<file path="src/rtl/seq101_state_tracker.sv">
// State register and status tracking for the overlapping "101" detector (Moore match in D).
// Define SEQ101_MATCH_INDEX_EN to add the accepted-bit index counter and the last_match_idx output.
module seq101_state_tracker #(
   parameter int CNT_W = 8,
   parameter int IDX_W = 16
) (
   input  logic             clk,
   input  logic             aresetn,
   input  logic             clr,
   input  logic             in_valid,
   input  logic             in,
   output logic [1:0]       state,
   output logic             match,
   output logic [CNT_W-1:0] match_count,
   output logic             overflow
`ifdef SEQ101_MATCH_INDEX_EN
   ,
   output logic [IDX_W-1:0] last_match_idx
`endif
);

   typedef enum logic [1:0] {
      ST_A = 2'd0,
      ST_B = 2'd1,
      ST_C = 2'd2,
      ST_D = 2'd3
   } state_t;

   state_t           state_q;
   state_t           state_d;
   logic             match_d;
   logic             overflow_d;
   logic [CNT_W-1:0] count_d;
   logic             accept;

   // A bit only counts when it is qualified and not discarded by a clear.
   assign accept = in_valid & ~clr;

   always_comb begin
      state_d = state_q;
      if (clr) begin
         state_d = ST_A;
      end else if (in_valid) begin
         case (state_q)
            ST_A:    state_d = in ? ST_B : ST_A;
            ST_B:    state_d = in ? ST_B : ST_C;
            ST_C:    state_d = in ? ST_D : ST_A;
            ST_D:    state_d = in ? ST_B : ST_C;
            default: state_d = ST_A;
         endcase
      end
   end

   // Entry into D is the match; D is always left on the next accepted bit, so the pulse is single-cycle.
   always_comb begin
      match_d    = 1'b0;
      count_d    = match_count;
      overflow_d = overflow;
      if (clr) begin
         count_d    = '0;
         overflow_d = 1'b0;
      end else if (accept && (state_d == ST_D)) begin
         match_d = 1'b1;
         if (&match_count) begin
            overflow_d = 1'b1;
         end else begin
            count_d = match_count + CNT_W'(1);
         end
      end
   end

   always_ff @(posedge clk or negedge aresetn) begin
      if (!aresetn) begin
         state_q     <= ST_A;
         match       <= 1'b0;
         match_count <= '0;
         overflow    <= 1'b0;
      end else begin
         state_q     <= state_d;
         match       <= match_d;
         match_count <= count_d;
         overflow    <= overflow_d;
      end
   end

   assign state = state_q;

`ifdef SEQ101_MATCH_INDEX_EN
   logic [IDX_W-1:0] bit_idx;
   logic [IDX_W-1:0] bit_idx_d;
   logic [IDX_W-1:0] last_idx_d;

   // The captured index is the pre-increment value, i.e. the index of the bit that completed the match.
   always_comb begin
      bit_idx_d  = bit_idx;
      last_idx_d = last_match_idx;
      if (clr) begin
         bit_idx_d  = '0;
         last_idx_d = '0;
      end else if (accept) begin
         bit_idx_d = bit_idx + IDX_W'(1);
         if (match_d) begin
            last_idx_d = bit_idx;
         end
      end
   end

   always_ff @(posedge clk or negedge aresetn) begin
      if (!aresetn) begin
         bit_idx        <= '0;
         last_match_idx <= '0;
      end else begin
         bit_idx        <= bit_idx_d;
         last_match_idx <= last_idx_d;
      end
   end
`endif

endmodule

</file>
<file path="config.mk">
export PLATFORM = asap7
export DESIGN_NAME = seq101_state_tracker
export DESIGN_NICKNAME = d
export VERILOG_FILES = /design/src/rtl/seq101_state_tracker.sv
export SDC_FILE = /design/constraint.sdc
export NUM_CORES = 1
export LEC_CHECK = 0
export BUFFER_PORTS_ARGS = -buffer_cell BUFx2_ASAP7_75t_R
export CAP_MARGIN = 20
export CORE_MARGIN = 1
export CORE_UTILIZATION = 35
export CORNER = TC
export DETAILED_ROUTE_END_ITERATION = 6
export GPL_TIMING_DRIVEN = 0
export SLEW_MARGIN = 25
export SYNTH_ARGS = -nofsm -noshare
export SYNTH_HDL_FRONTEND = slang
export SYNTH_SLANG_ARGS = --single-unit
</file>
<file path="constraint.sdc">
# times in ps, capacitances in fF
create_clock -name clk -period 330 [get_ports clk]
set_input_delay 66 -clock clk [delete_from_list [all_inputs] [get_ports clk]]
set_output_delay 66 -clock clk [all_outputs]
set_load 0.5 [all_outputs]
</file>
**Word-level counts from Yosys, hierarchy flattened**

Index checks and enable logic that the tools add are counted.
Widths: inputs -> output; s select.

- Register bits: 12
- Memory bits (writable): 0
- Memories kept: 0
- Memory bits (read-only): 0
- Logic and storage cells: 34
- Bits of input ports: 5
- Latch bits: 0

- Div/mod/pow operators: 0
- Multipliers: 0
- $lt $le $gt $ge: 0
- Muxes and demuxes: 14
- Bitwise operators: 2
- Shift operators: 0
- Add/subtract/negate cells: 1
- Reduce and logical (&&, ||, !) cells: 8
- Equal/unequal tests: 5

Operator list:

| cell | number |
|---|---|
| $mux 8 | 3 |
| $add 8x1->8 const B | 1 |
| $mux 2 | 4 |
| $reduce_and 8->1 | 1 |
| $eq 2x2->1 const B | 3 |
| $mux 1 | 6 |
| $pmux 2 s3 | 1 |
| $reduce_and 2->1 | 2 |
| $reduce_bool 2->1 | 2 |
| $eq 2x1->1 const B | 1 |
| $logic_not 2->1 | 1 |
| $ne 2x2->1 const B | 1 |
| $reduce_or 2->1 | 1 |
| $and 1x1->1 | 1 |
| $logic_and 1x1->1 | 1 |
| $not 1->1 | 1 |

**Depth between registers and ports, before layout**

Gate-level depths: netlist of run 1.

- Depth after elaboration: 9
- Depth in mapped cells: 6
- Depth with buffers taken out: 5

**Worst setup path before layout of run 1**

OpenSTA, ideal clock, no wires.

- Path kind: input port to flip-flop
- From: input clr
- To: register overflow
- Data required time: 301.7 ps
- Path slack: 83.1 ps
- Library setup time: 28.3 ps
- Data arrival time: 218.5 ps
- Stages on the path: 5
- Cells stage by stage: BUFx6f -> OR4x1 -> BUFx6f -> OR5x1 -> OAI22x1

- Word-level cells in the longest chain between the ends: 5
- Elaborated cells on any way between the ends: 9

Ends and longest elaborated chain:

| element | RTL line | source |
|---|---|---|
| start, declared | 9 | `input logic clr,` |
| $mux 2 or $not 1->1 (tied branches) | 41, 37 |  |
| $eq 2x2->1 or $and 1x1->1 (tied branches) | 62, 37 |  |
| $logic_and 1x1->1 | 62 | `end else if (accept && (state_d == ST_D)) begin` |
| $reduce_bool 2->1 (no source line) | n/a |  |
| $reduce_and 2->1 (no source line) | n/a |  |
| end signal, assigned | 82 | `overflow <= overflow_d;` |
| end, declared | 15 | `output logic overflow` |

Parallel ways exist; a longest one is shown, timed or not.
A chain may end at the register's enable or synchronous reset.

**Worst setup path in the final report of run 1**

- From: register match_count[1]
- To: register match_count[6]

- Word-level cells in the longest chain between the ends: 4
- Elaborated cells on any way between the ends: 7

Ends and longest elaborated chain:

| element | RTL line | source |
|---|---|---|
| start, declared | 14 | `output logic [CNT_W-1:0] match_count,` |
| start signal, assigned | 81 | `match_count <= count_d;` |
| $add 8x1->8 | 67 | `count_d = match_count + CNT_W'(1);` |
| $mux 8 | 64 | `if (&match_count) begin` |
| $mux 8 | 62 |  |
| $mux 8 | 59 | `if (clr) begin` |

Parallel ways exist; a longest one is shown, timed or not. The select of a mux whose other input is x is not followed.

==> results.tsv, run 1 <==
stage	metric	value	unit
final_layout	stdcell_area	12.6	um2
clocking	clk_latency	40	ps
placed_design	placed_cell_area	12.4	um2
final_layout	syn_to_final_growth	29.8	%
die	dieWidth	7.27	um
worst_setup_path	crit_path_start_kind	flop	
detailed_routing	drc	0	
clocking	cts_made_buffers	3	
job	maxCapViolCount	0	
die	die_y	7.27	um
power_and_ir_drop	p_per_area	4220	nW/um2
placed_design	portBuffers	15	
timing	max_freq	3900	MHz
worst_setup_path	crit_type	reg -> reg	
placed_design	hpwl	134	um
power_and_ir_drop	ir_worst_vdd	1.83	mV
detailed_routing	num_vias	725	
global_routing	grt.m2_usage	9.62	%
clocking	cts.clk_slew.worst_paths	21	ps
worst_setup_path	crit_arrival	291	ps
timing	rsz0062_at_grt	no	
timing	maxSlewViolCount	0	
global_routing	grt_max_degree	13	
global_routing	use_m3	8.51	%
die	fp-row-count	19	
final_layout	drive_above_1_share	28.7	%
status	status	finished, final reports clean	
timing	hold_viol_final	0	
die	core	26.9	um2
placed_design	dp.cells	136	
yosys	ys_seq_area_share	46.8	%
clocking	cts.sinks	12	
clocking	cts_setup_buffers	0	
timing	finalSetupTns	0	ps
worst_setup_path	cp_slowest_stage_delay	84	ps
global_routing	grt-ovfl-total	0	
final_layout	fin_cells	139	
yosys	ys_top_cells_by_area	DFFASRHQNx1, INVx1, NOR2x1	
global_routing	grt.total_usage	4.51	%
worst_setup_path	crit_path_end_kind	flop	
worst_setup_path	cp.required	365	ps
final_layout	nets	108	
yosys	syn_area_per_cell	0.135	um2
die	initial_core_util	36.2	%
placed_design	gp_congestion	0.465	
yosys	synth_cells	72	
global_routing	first_global_vias	726	
clocking	cts_buffer_depth	2	
yosys	ys_types	21	
timing	finalSetupViolCount	0	
global_routing	use_m4	2.03	%
final_layout	layout_common_cells	BUFx2, INVx1, DFFASRHQNx1, TIEHIx1	
timing	relSlewSlack	80.2	%
detailed_routing	initialDrtViolationCount	23	
timing	fin_crit_sh	77.7	%
yosys	netlist.area_leader.share	46.8	%
die	io_pins	17	
yosys	netlist_area	9.73	um2
timing	period_needed	256	ps
yosys	ys_ff_latch	12	
final_layout	fillCellCount	153	
clocking	hold_buffers	0	
final_layout	final_common_cell	BUFx2	
detailed_routing	drt_wl_total	169	um
global_routing	gr-max-usage-layer	M2	
power_and_ir_drop	p_leak	8.85	nW
worst_setup_path	crit_path_start	match_count[1]	
yosys	yosysWarningCount	1	
clocking	htreeDepth	1	
detailed_routing	vias_per_cell	5.22	
worst_setup_path	critPathSlowestCell	DFFASRHQNx1	
worst_setup_path	path_cells	OR4x1 -> OR5x1 -> OA211x2	
final_layout	diodes	0	
die	fp.dieArea	52.9	um2
detailed_routing	drt-pass1-iter-count	2	
timing	max_slew.worst_pin.slew	63.5	ps
worst_setup_path	r2r_start	match_count[1]	
timing	skew	2.39	ps
yosys	synth_top_area_cell	DFFASRHQNx1	
detailed_routing	wire_per_inst	1.22	um
worst_setup_path	cp_max_fo	7	
clocking	cts-root-buf	BUFx2	
min_path	hold_path_class	in -> async	
global_routing	grt_pass1_wl	297	um
detailed_routing	ant_nets	0	
clocking	post_cts_resized	0	
worst_setup_path	rrSetupSlack	74	ps
clocking	tritoncts	done	
==> per-stage QoR <==
step | setup slack (ps) | total power [mW] | hold WS, ps | utilization [%]
after floorplan | 83.1 | 0.0290 | 44.8 | -
after global placement | 64.1 | 0.0314 | 55.8 | 46.2
after detailed placement | 63.4 | 0.0314 | 56.4 | 46.2
after CTS | 74.7 | 0.0536 | 24.0 | 47.0
after global routing | 69.1 | 0.0555 | 23.7 | 47.0
final | 73.8 | 0.0532 | 23.9 | 47.0
==> Yosys cell counts <==
cell and instances:
AND3x1 3, AND5x1 3, AO21x1 4, AOI21x1 2, BUFx2 1, BUFx6f 2
DFFASRHQNx1 12, INVx1 15, INVx2 1, NAND2x1 1, NOR2x1 5, OA211x2 2
OA21x2 2, OAI21x1 3, OAI22x1 1, OR2x2 1, OR3x1 5, OR4x1 4
OR4x2 2, OR5x1 2, TIEHIx1 1
==> cell type report <==
cell class,count,area [um2],area share (%)
plain buffers,3,0.365,2.89
clock buffers,3,0.219,1.73
inverters,16,0.714,5.66
multi-input cells,40,4.05,32.1
flip-flops and latches,12,4.55,36.0
well taps,38,1.11,8.78
tie cells,12,0.525,4.16
repair buffers,15,1.09,8.66
==> report_power, final <==
| part | internal (mW) | total [mW] | switching [mW] |
|---|---|---|---|
| registers | 0.0242 | 0.0245 | 0.000352 |
| logic | 0.00214 | 0.00614 | 0.00399 |
| clock network | 0.00939 | 0.0226 | 0.0132 |
==> registers in the layout, indices dropped and copies added, names as in the netlist <==
signal       count
state            2
match_count      8
overflow         1
match            1
==> critical path, delay by kind of cell, from the launching register on <==
family | cells | cell delay (ps)
compound gates | 1 | 37
simple gates | 2 | 128
flops | 1 | 84
==> cell families (layout without fill, tap and decap cells) <==
| group | Yosys count | after routing | synth area share (%) |
|---|---|---|---|
| other | 1 | 12 | 0.450 |
| buffers and inverters | 19 | 37 | 11.1 |
| DFF | 12 | 12 | 46.8 |
| and+or+nand+nor | 26 | 26 | 26.1 |
| AOI/OAI and AO/OA | 14 | 14 | 15.6 |
==> routing by layer <==
layer	routed length (um)	vias to the layer above	share of wire, %
M4	17	14	10
M3	75	42	44
M6	0	0	0
M7	0	-	0
M1	-	294	-
M5	10	0	5.9
M2	66	375	39
==> final timing paths <==
check | endpoint | cells after the start
max | match_count[6] | 3
min | match | 1
max reg2reg | match_count[6] | 3
min reg2reg | overflow | 1
max in group asynchronous | match_count[7] | 1
min in group clk | match_count[7] | 2
Note: power is estimated with default switching activity, not from simulation.
==> run 2: changes to the inputs <==
Clock period 330 ps to 230 ps, I/O delays scaled along.
==> run 2 against run 1 <==
Compared with the run above: critical endpoint unchanged; setup slack worse by 81 ps; critical path depth up 2; count of clock-buffer cells in the layout unchanged; maximum frequency up 7.8%; the run now ends with negative setup slack unresolved; flip-flop and latch count unchanged; non-clock buffer count up 9; largest power group unchanged; worst hold slack worse by 21 ps; global-route usage up 0.25 points; power up 47%; final cell count up 6.5%; register-to-register slack worse by 81 ps.
==> results.tsv, run 2 (same netlist as run 1, synthesis figures left out) <==
stage	metric	value	unit	change
worst_setup_path	crit_path_end_kind	flop		
placed_design	portBuffers	15		unchanged
global_routing	grt_max_degree	13		unchanged
worst_setup_path	cp.required	268	ps	-98 ps
detailed_routing	drc	0		unchanged
clocking	hold_buffers	0		unchanged
clocking	cts-root-buf	BUFx2		
final_layout	final_util	50.7	%	+3.7 points
die	fp-row-count	19		unchanged
clocking	cts_made_buffers	3		unchanged
worst_setup_path	crit_path_start_kind	flop		
detailed_routing	ant_nets	0		unchanged
worst_setup_path	ff2ff_path_depth	5		+2
placed_design	gp_congestion	0.478		+2.9%
final_layout	stdcell_area	13.6	um2	+8.0%
status	violations	negative setup slack		
power_and_ir_drop	ir_worst_vdd	2.60	mV	+42%
die	fp.dieArea	52.9	um2	unchanged
final_layout	diodes	0		unchanged
final_layout	nets	117		+8.3%
job	maxCapViolCount	0		unchanged
clocking	cts.clk_slew.worst_paths	22	ps	about the same
detailed_routing	wire_per_inst	1.29	um	+6.1%
final_layout	syn_to_final_growth	40.2	%	
power_and_ir_drop	internal-power	0.0521	mW	+46%
timing	max_freq	4210	MHz	+7.8%
final_layout	layout_common_cells	BUFx2, INVx1, DFFASRHQNx1, TIEHIx1, BUFx3		
die	dieWidth	7.27	um	unchanged
worst_setup_path	r2r-end	match_count[6]		
detailed_routing	initialDrtViolationCount	10		-57%
clocking	htreeDepth	1		unchanged
timing	finalSetupTns	-11.8	ps	-11.8 ps
global_routing	grt-ovfl-total	0		unchanged
final_layout	largest_register_ff_count	8		unchanged
global_routing	grt.total_usage	4.76	%	+0.25 points
placed_design	placed_cell_area	12.4	um2	+0.23%
status	status	finished, violations left		
final_layout	largest_register	match_count		
worst_setup_path	crit_path_start	state[0]		
worst_setup_path	cp-endpoint	match_count[6]		
worst_setup_path	cp_max_fo	6		-1
clocking	clk_latency	40	ps	about the same
timing	hold_viol_final	0		unchanged
timing	fin_crit_sh	103	%	+26 points
final_layout	drive_above_1_share	36.4	%	+7.7 points
timing	rsz0062_at_grt	yes		
worst_setup_path	r2r_start	state[0]		
detailed_routing	vias_per_cell	5.40		+3.5%
worst_setup_path	path_cells	NAND2x1 -> OR4x1 -> BUFx6f -> OR5x1 -> OA211x2		
worst_setup_path	cp_slowest_stage_delay	64	ps	-21 ps
worst_setup_path	critPathSlowestCell	DFFASRHQNx1		
worst_setup_path	cp_top_family	simple AND/OR/NAND/NOR gates		
power_and_ir_drop	p_leak	10.8	nW	+22%
detailed_routing	drt_wl_total	191	um	+13%
timing	max_slew.worst_pin.slew	61.6	ps	-1.82 ps
power_and_ir_drop	p_per_area	5740	nW/um2	+36%
global_routing	grt_pass1_wl	315	um	+6.1%
timing	whs	3.32	ps	-20.6 ps
die	die_y	7.27	um	unchanged
placed_design	hpwl	140	um	+4.3%
power_and_ir_drop	switching_share	33.4	%	+0.46 points
timing	fin_ws	-7.65	ps	-81.4 ps
worst_setup_path	worst-path-buf-inv	1		+1
timing	period_needed	238	ps	-18.6 ps
die	core	26.9	um2	unchanged
clocking	cts.sinks	12		unchanged
detailed_routing	drt-pass1-iter-count	2		unchanged
clocking	tritoncts	done		
timing	relSlewSlack	80.7	%	+0.57 points
timing	maxSlewViolCount	0		unchanged
power_and_ir_drop	switching_power	0.0261	mW	+49%
final_layout	final_common_cell	BUFx2		
power_and_ir_drop	p_seq_share	44.8	%	-1.2 points
worst_setup_path	rrSetupSlack	-8	ps	-81 ps
clocking	cts_buffer_depth	2		unchanged
min_path	hold_path_class	in -> async		
die	initial_core_util	36.2	%	unchanged
timing	finalSetupViolCount	3		+3
global_routing	first_global_vias	777		+7.0%
detailed_routing	num_vias	799		+10%
worst_setup_path	crit_type	reg -> reg		
power_and_ir_drop	pwr-share-clk	42.2	%	-0.2 points
power_and_ir_drop	power_frac_comb	13.0	%	+1.5 points
timing	skew	2.31	ps	-0.0746 ps
die	io_pins	17		unchanged
worst_setup_path	crit_arrival	275	ps	-16 ps
worst_setup_path	cp.depth	5		+2
run 2: layer usage:
metal / vias to the layer above / track usage [%] / share of wire (%) / routed length (um)
M1: 312 / - / - / -
M2: 428 / 9.38 / 35 / 66
M3: 40 / 9.74 / 53 / 101
M4: 19 / 1.38 / 4.7 / 9
M5: 0 / 2.91 / 7.3 / 14
M6: 0 / 0 / 0 / 0
M7: - / 0 / 0 / 0
run 2: how the worst min path moves through the flow:
| stage | end | slack (ps) | cells past startpoint |
|---|---|---|---|
| finish | match_count[0] | 3 | 1 |
| global route | match_count[0] | 3 | 1 |
| CTS | state[0] | 3 | 1 |
| detailed placement | match_count[0] | 52 | 1 |
| global placement | match_count[0] | 52 | 1 |
| floorplan | match | 25 | 0 |
run 2: metrics by stage:
step	std cells	setup slack (ps)	power, mW
CTS	145	-7.32	0.0782
global route	148	-12.1	0.0806
global placement	136	-21.1	0.0450
floorplan	83	-10.5	0.0416
finish	148	-7.65	0.0783
detailed placement	136	-21.5	0.0451
run 2: final cells by class:
| type | instances | area (um2) |
|---|---|---|
| plain buffers | 3 | 0.365 |
| clock buffers | 3 | 0.219 |
| fillers | 160 | 13.2 |
| inverters | 16 | 0.744 |
| multi-input cells | 40 | 4.24 |
| flip-flops and latches | 12 | 4.55 |
| well taps | 38 | 1.11 |
| tie cells | 12 | 0.525 |
| repair buffers | 24 | 1.88 |
run 2: timing repair:
action,4_1_cts,5_1_grt
endpoints found under the setup margin,8,7
pin swaps,1,1
resized for setup,1,1
setup buffers,6,3
run 2: power by group through the flow:
stage | clock, mW | combinational, mW | sequential, mW
2_1_floorplan | 0 | 0.00546 | 0.0362
3_3_place_gp | 0 | 0.00878 | 0.0362
3_5_place_dp | 0 | 0.00886 | 0.0362
4_1_cts | 0.0336 | 0.00954 | 0.0350
5_1_grt | 0.0348 | 0.0108 | 0.0350
6_report | 0.0331 | 0.0102 | 0.0350
==> run 3: changes to the inputs <==
Settings changed: CORE_UTILIZATION 35 to 45, PLACE_DENSITY from default to 0.72.
==> run 3 against run 2 <==
Compared with the run above: the run still ends with negative setup slack unresolved; cell area shrank 0.32%; first-iteration DRC count rose by 80%; sequential power is essentially flat; worst hold slack got worse by 1.4 ps; critical endpoint unchanged; largest cell class unchanged.
==> results.tsv, run 3 (same netlist as run 1, synthesis figures left out) <==
stage	metric	value	unit	change
status	status	finished, violations left		
status	violations	negative setup slack		
power_and_ir_drop	p_seq_share	37.8	%	-7.0 points
die	die_y	6.65	um	-8.6%
timing	skew	2.84	ps	+0.532 ps
placed_design	dpl_worst_slack	-20.5	ps	+1.08 ps
clocking	tritoncts	done		
job	maxCapViolCount	0		unchanged
timing	hold_viol_final	0		unchanged
final_layout	final_common_cell	BUFx2		
clocking	cts_made_buffers	3		unchanged
timing	finalSetupTns	-4.74	ps	+7.06 ps
detailed_routing	num_vias	806		+0.88%
final_layout	diodes	0		unchanged
final_layout	largest_register	match_count		
die	fp.dieArea	44.2	um2	-16%
detailed_routing	drt-pass1-iter-count	3		+1
worst_setup_path	critPathSlowestCell	DFFASRHQNx1		
final_layout	layout_common_cells	BUFx2, INVx1, DFFASRHQNx1, TIEHIx1, BUFx3		
detailed_routing	drt_wl_total	182	um	-4.7%
clocking	hold_buffers	0		unchanged
detailed_routing	initialDrtViolationCount	18		+8
worst_setup_path	path_cells	NAND2x1 -> OR4x1 -> BUFx6f -> OR5x1 -> OA211x2		
worst_setup_path	crit_path_start_kind	flop		
worst_setup_path	cp_max_fo	6		unchanged
timing	maxSlewViolCount	0		unchanged
placed_design	portBuffers	15		unchanged
die	dieWidth	6.65	um	-8.6%
clocking	clk_latency	41	ps	about the same
final_layout	largest_register_ff_count	8		unchanged
power_and_ir_drop	p_leak	11.1	nW	+3.2%
placed_design	gp_congestion	0.470		-1.6%
worst_setup_path	crit_type	reg -> reg		
clocking	htreeDepth	1		unchanged
worst_setup_path	crit_arrival	272	ps	-4 ps
clocking	cts.clk_slew.worst_paths	24	ps	+2 ps
detailed_routing	vias_per_cell	5.68		+5.1%
global_routing	grt_max_degree	13		unchanged
power_and_ir_drop	switching_share	29.3	%	-4.1 points
worst_setup_path	cp_slowest_stage_delay	68	ps	+4 ps
timing	relSlewSlack	80.3	%	-0.47 points
die	io_pins	17		unchanged
clocking	cts_buffer_depth	2		unchanged
placed_design	hpwl	134	um	-4.1%
final_layout	drive_above_1_share	35.5	%	-0.91 points
final_layout	nets	116		-0.85%
min_path	hold_path_class	in -> async		
final_layout	syn_to_final_growth	39.7	%	
global_routing	grt_pass1_wl	307	um	-2.5%
timing	rsz0062_at_grt	yes		
power_and_ir_drop	ir_worst_vdd	2.70	mV	+3.8%
detailed_routing	wire_per_inst	1.28	um	-0.69%
timing	max_freq	4290	MHz	+1.9%
timing	finalSetupViolCount	2		-1
global_routing	first_global_vias	745		-4.1%
worst_setup_path	cp.required	268	ps	about the same
clocking	cts-root-buf	BUFx2		
global_routing	grt-ovfl-total	0		unchanged
power_and_ir_drop	switching_power	0.0272	mW	+3.9%
global_routing	grt.total_usage	5.45	%	+0.69 points
die	initial_core_util	49.0	%	+13 points
timing	period_needed	233	ps	-4.44 ps
worst_setup_path	crit_path_end_kind	flop		
die	fp-row-count	16		-3
detailed_routing	ant_nets	0		unchanged
power_and_ir_drop	pwr-share-clk	52.4	%	+10 points
timing	fin_crit_sh	101	%	-1.9 points
power_and_ir_drop	p_per_area	6830	nW/um2	+19%
timing	fin_ws	-3.21	ps	+4.44 ps
power_and_ir_drop	internal-power	0.0656	mW	+26%
power_and_ir_drop	power_frac_comb	9.8	%	-3.2 points
clocking	cts.sinks	12		unchanged
timing	max_slew.worst_pin.slew	63.1	ps	+1.49 ps
die	core	19.8	um2	-26%
detailed_routing	drc	0		unchanged
run 3: cell types whose count changed in the layout (fill, tap and decap cells not counted):
cell / previous run / this run
BUFx3: 9 / 7
BUFx6f: 2 / 3
BUFx8: 0 / 1
OR4x1: 3 / 4
OR4x2: 3 / 2
run 3: what timing repair did:
action | CTS | global route
gates cloned | 0 | 0
setup buffers | 8 | 0
pin swaps | 3 | 2
gates resized for setup | 1 | 2
endpoints found under the hold margin | 0 | 0
endpoints found under the setup margin | 8 | 8
run 3: metal layers:
| layer | GRT usage [%] | wire, um |
|---|---|---|
| M2 | 11.5 | 66 |
| M6 | 0 | 0 |
| M7 | 0 | 0 |
| M4 | 1.84 | 16 |
| M3 | 10.8 | 90 |
| M5 | 2.78 | 9 |
run 3: worst max-delay path, delay by kind of cell, from the launching register on:
kind,cells,cell delay [ps]
compound gates,1,36
buf+inv,1,23
flops,1,68
simple gates,3,103
run 3: area by class of cell:
class                           count  area [um2]
Fill cell                         109        6.24
Clock buffer                        4       0.394
Timing Repair Buffer               23        1.85
Tie cell                           12       0.525
Buffer                              3       0.365
Inverter                           16       0.744
Sequential cell                    12        4.55
Tap cell                           32       0.933
Multi-Input combinational cell     40        4.23
run 3: final timing paths:
check | end | slack [ps] | start | depth (start not counted)
worst max-delay path | match_count[6] | -3 | state[0] | 5
worst min-delay path | match_count[1] | 2 | aresetn | 1
worst max register to register | match_count[6] | -3 | state[0] | 5
worst min register to register | overflow | 55 | overflow | 1
max in group asynchronous | match_count[5] | 210 | aresetn | 1
min in group clk | state[1] | 12 | clr | 2
run 3: stage by stage:
step | total power, mW | cell area [um2] | util [%] | std cells | hold slack [ps]
after floorplan | 0.0416 | 10.2 | - | 83 | 24.8
after global placement | 0.0450 | 12.3 | 61.8 | 130 | 52.0
after detailed placement | 0.0451 | 12.3 | 61.8 | 130 | 51.6
after CTS | 0.0927 | 13.5 | 68.2 | 142 | 2.25
after global routing | 0.0959 | 13.6 | 68.5 | 142 | 1.75
final | 0.0928 | 13.6 | 68.5 | 142 | 1.89
run 3: power groups by stage:
stage          registers (mW)  clock network [mW]  logic (mW)
3_3_place_gp           0.0362                   0     0.00881
5_1_grt                0.0351              0.0511     0.00966
4_1_cts                0.0351              0.0486     0.00907
2_1_floorplan          0.0362                   0     0.00546
6_report               0.0351              0.0486     0.00912
3_5_place_dp           0.0362                   0     0.00885
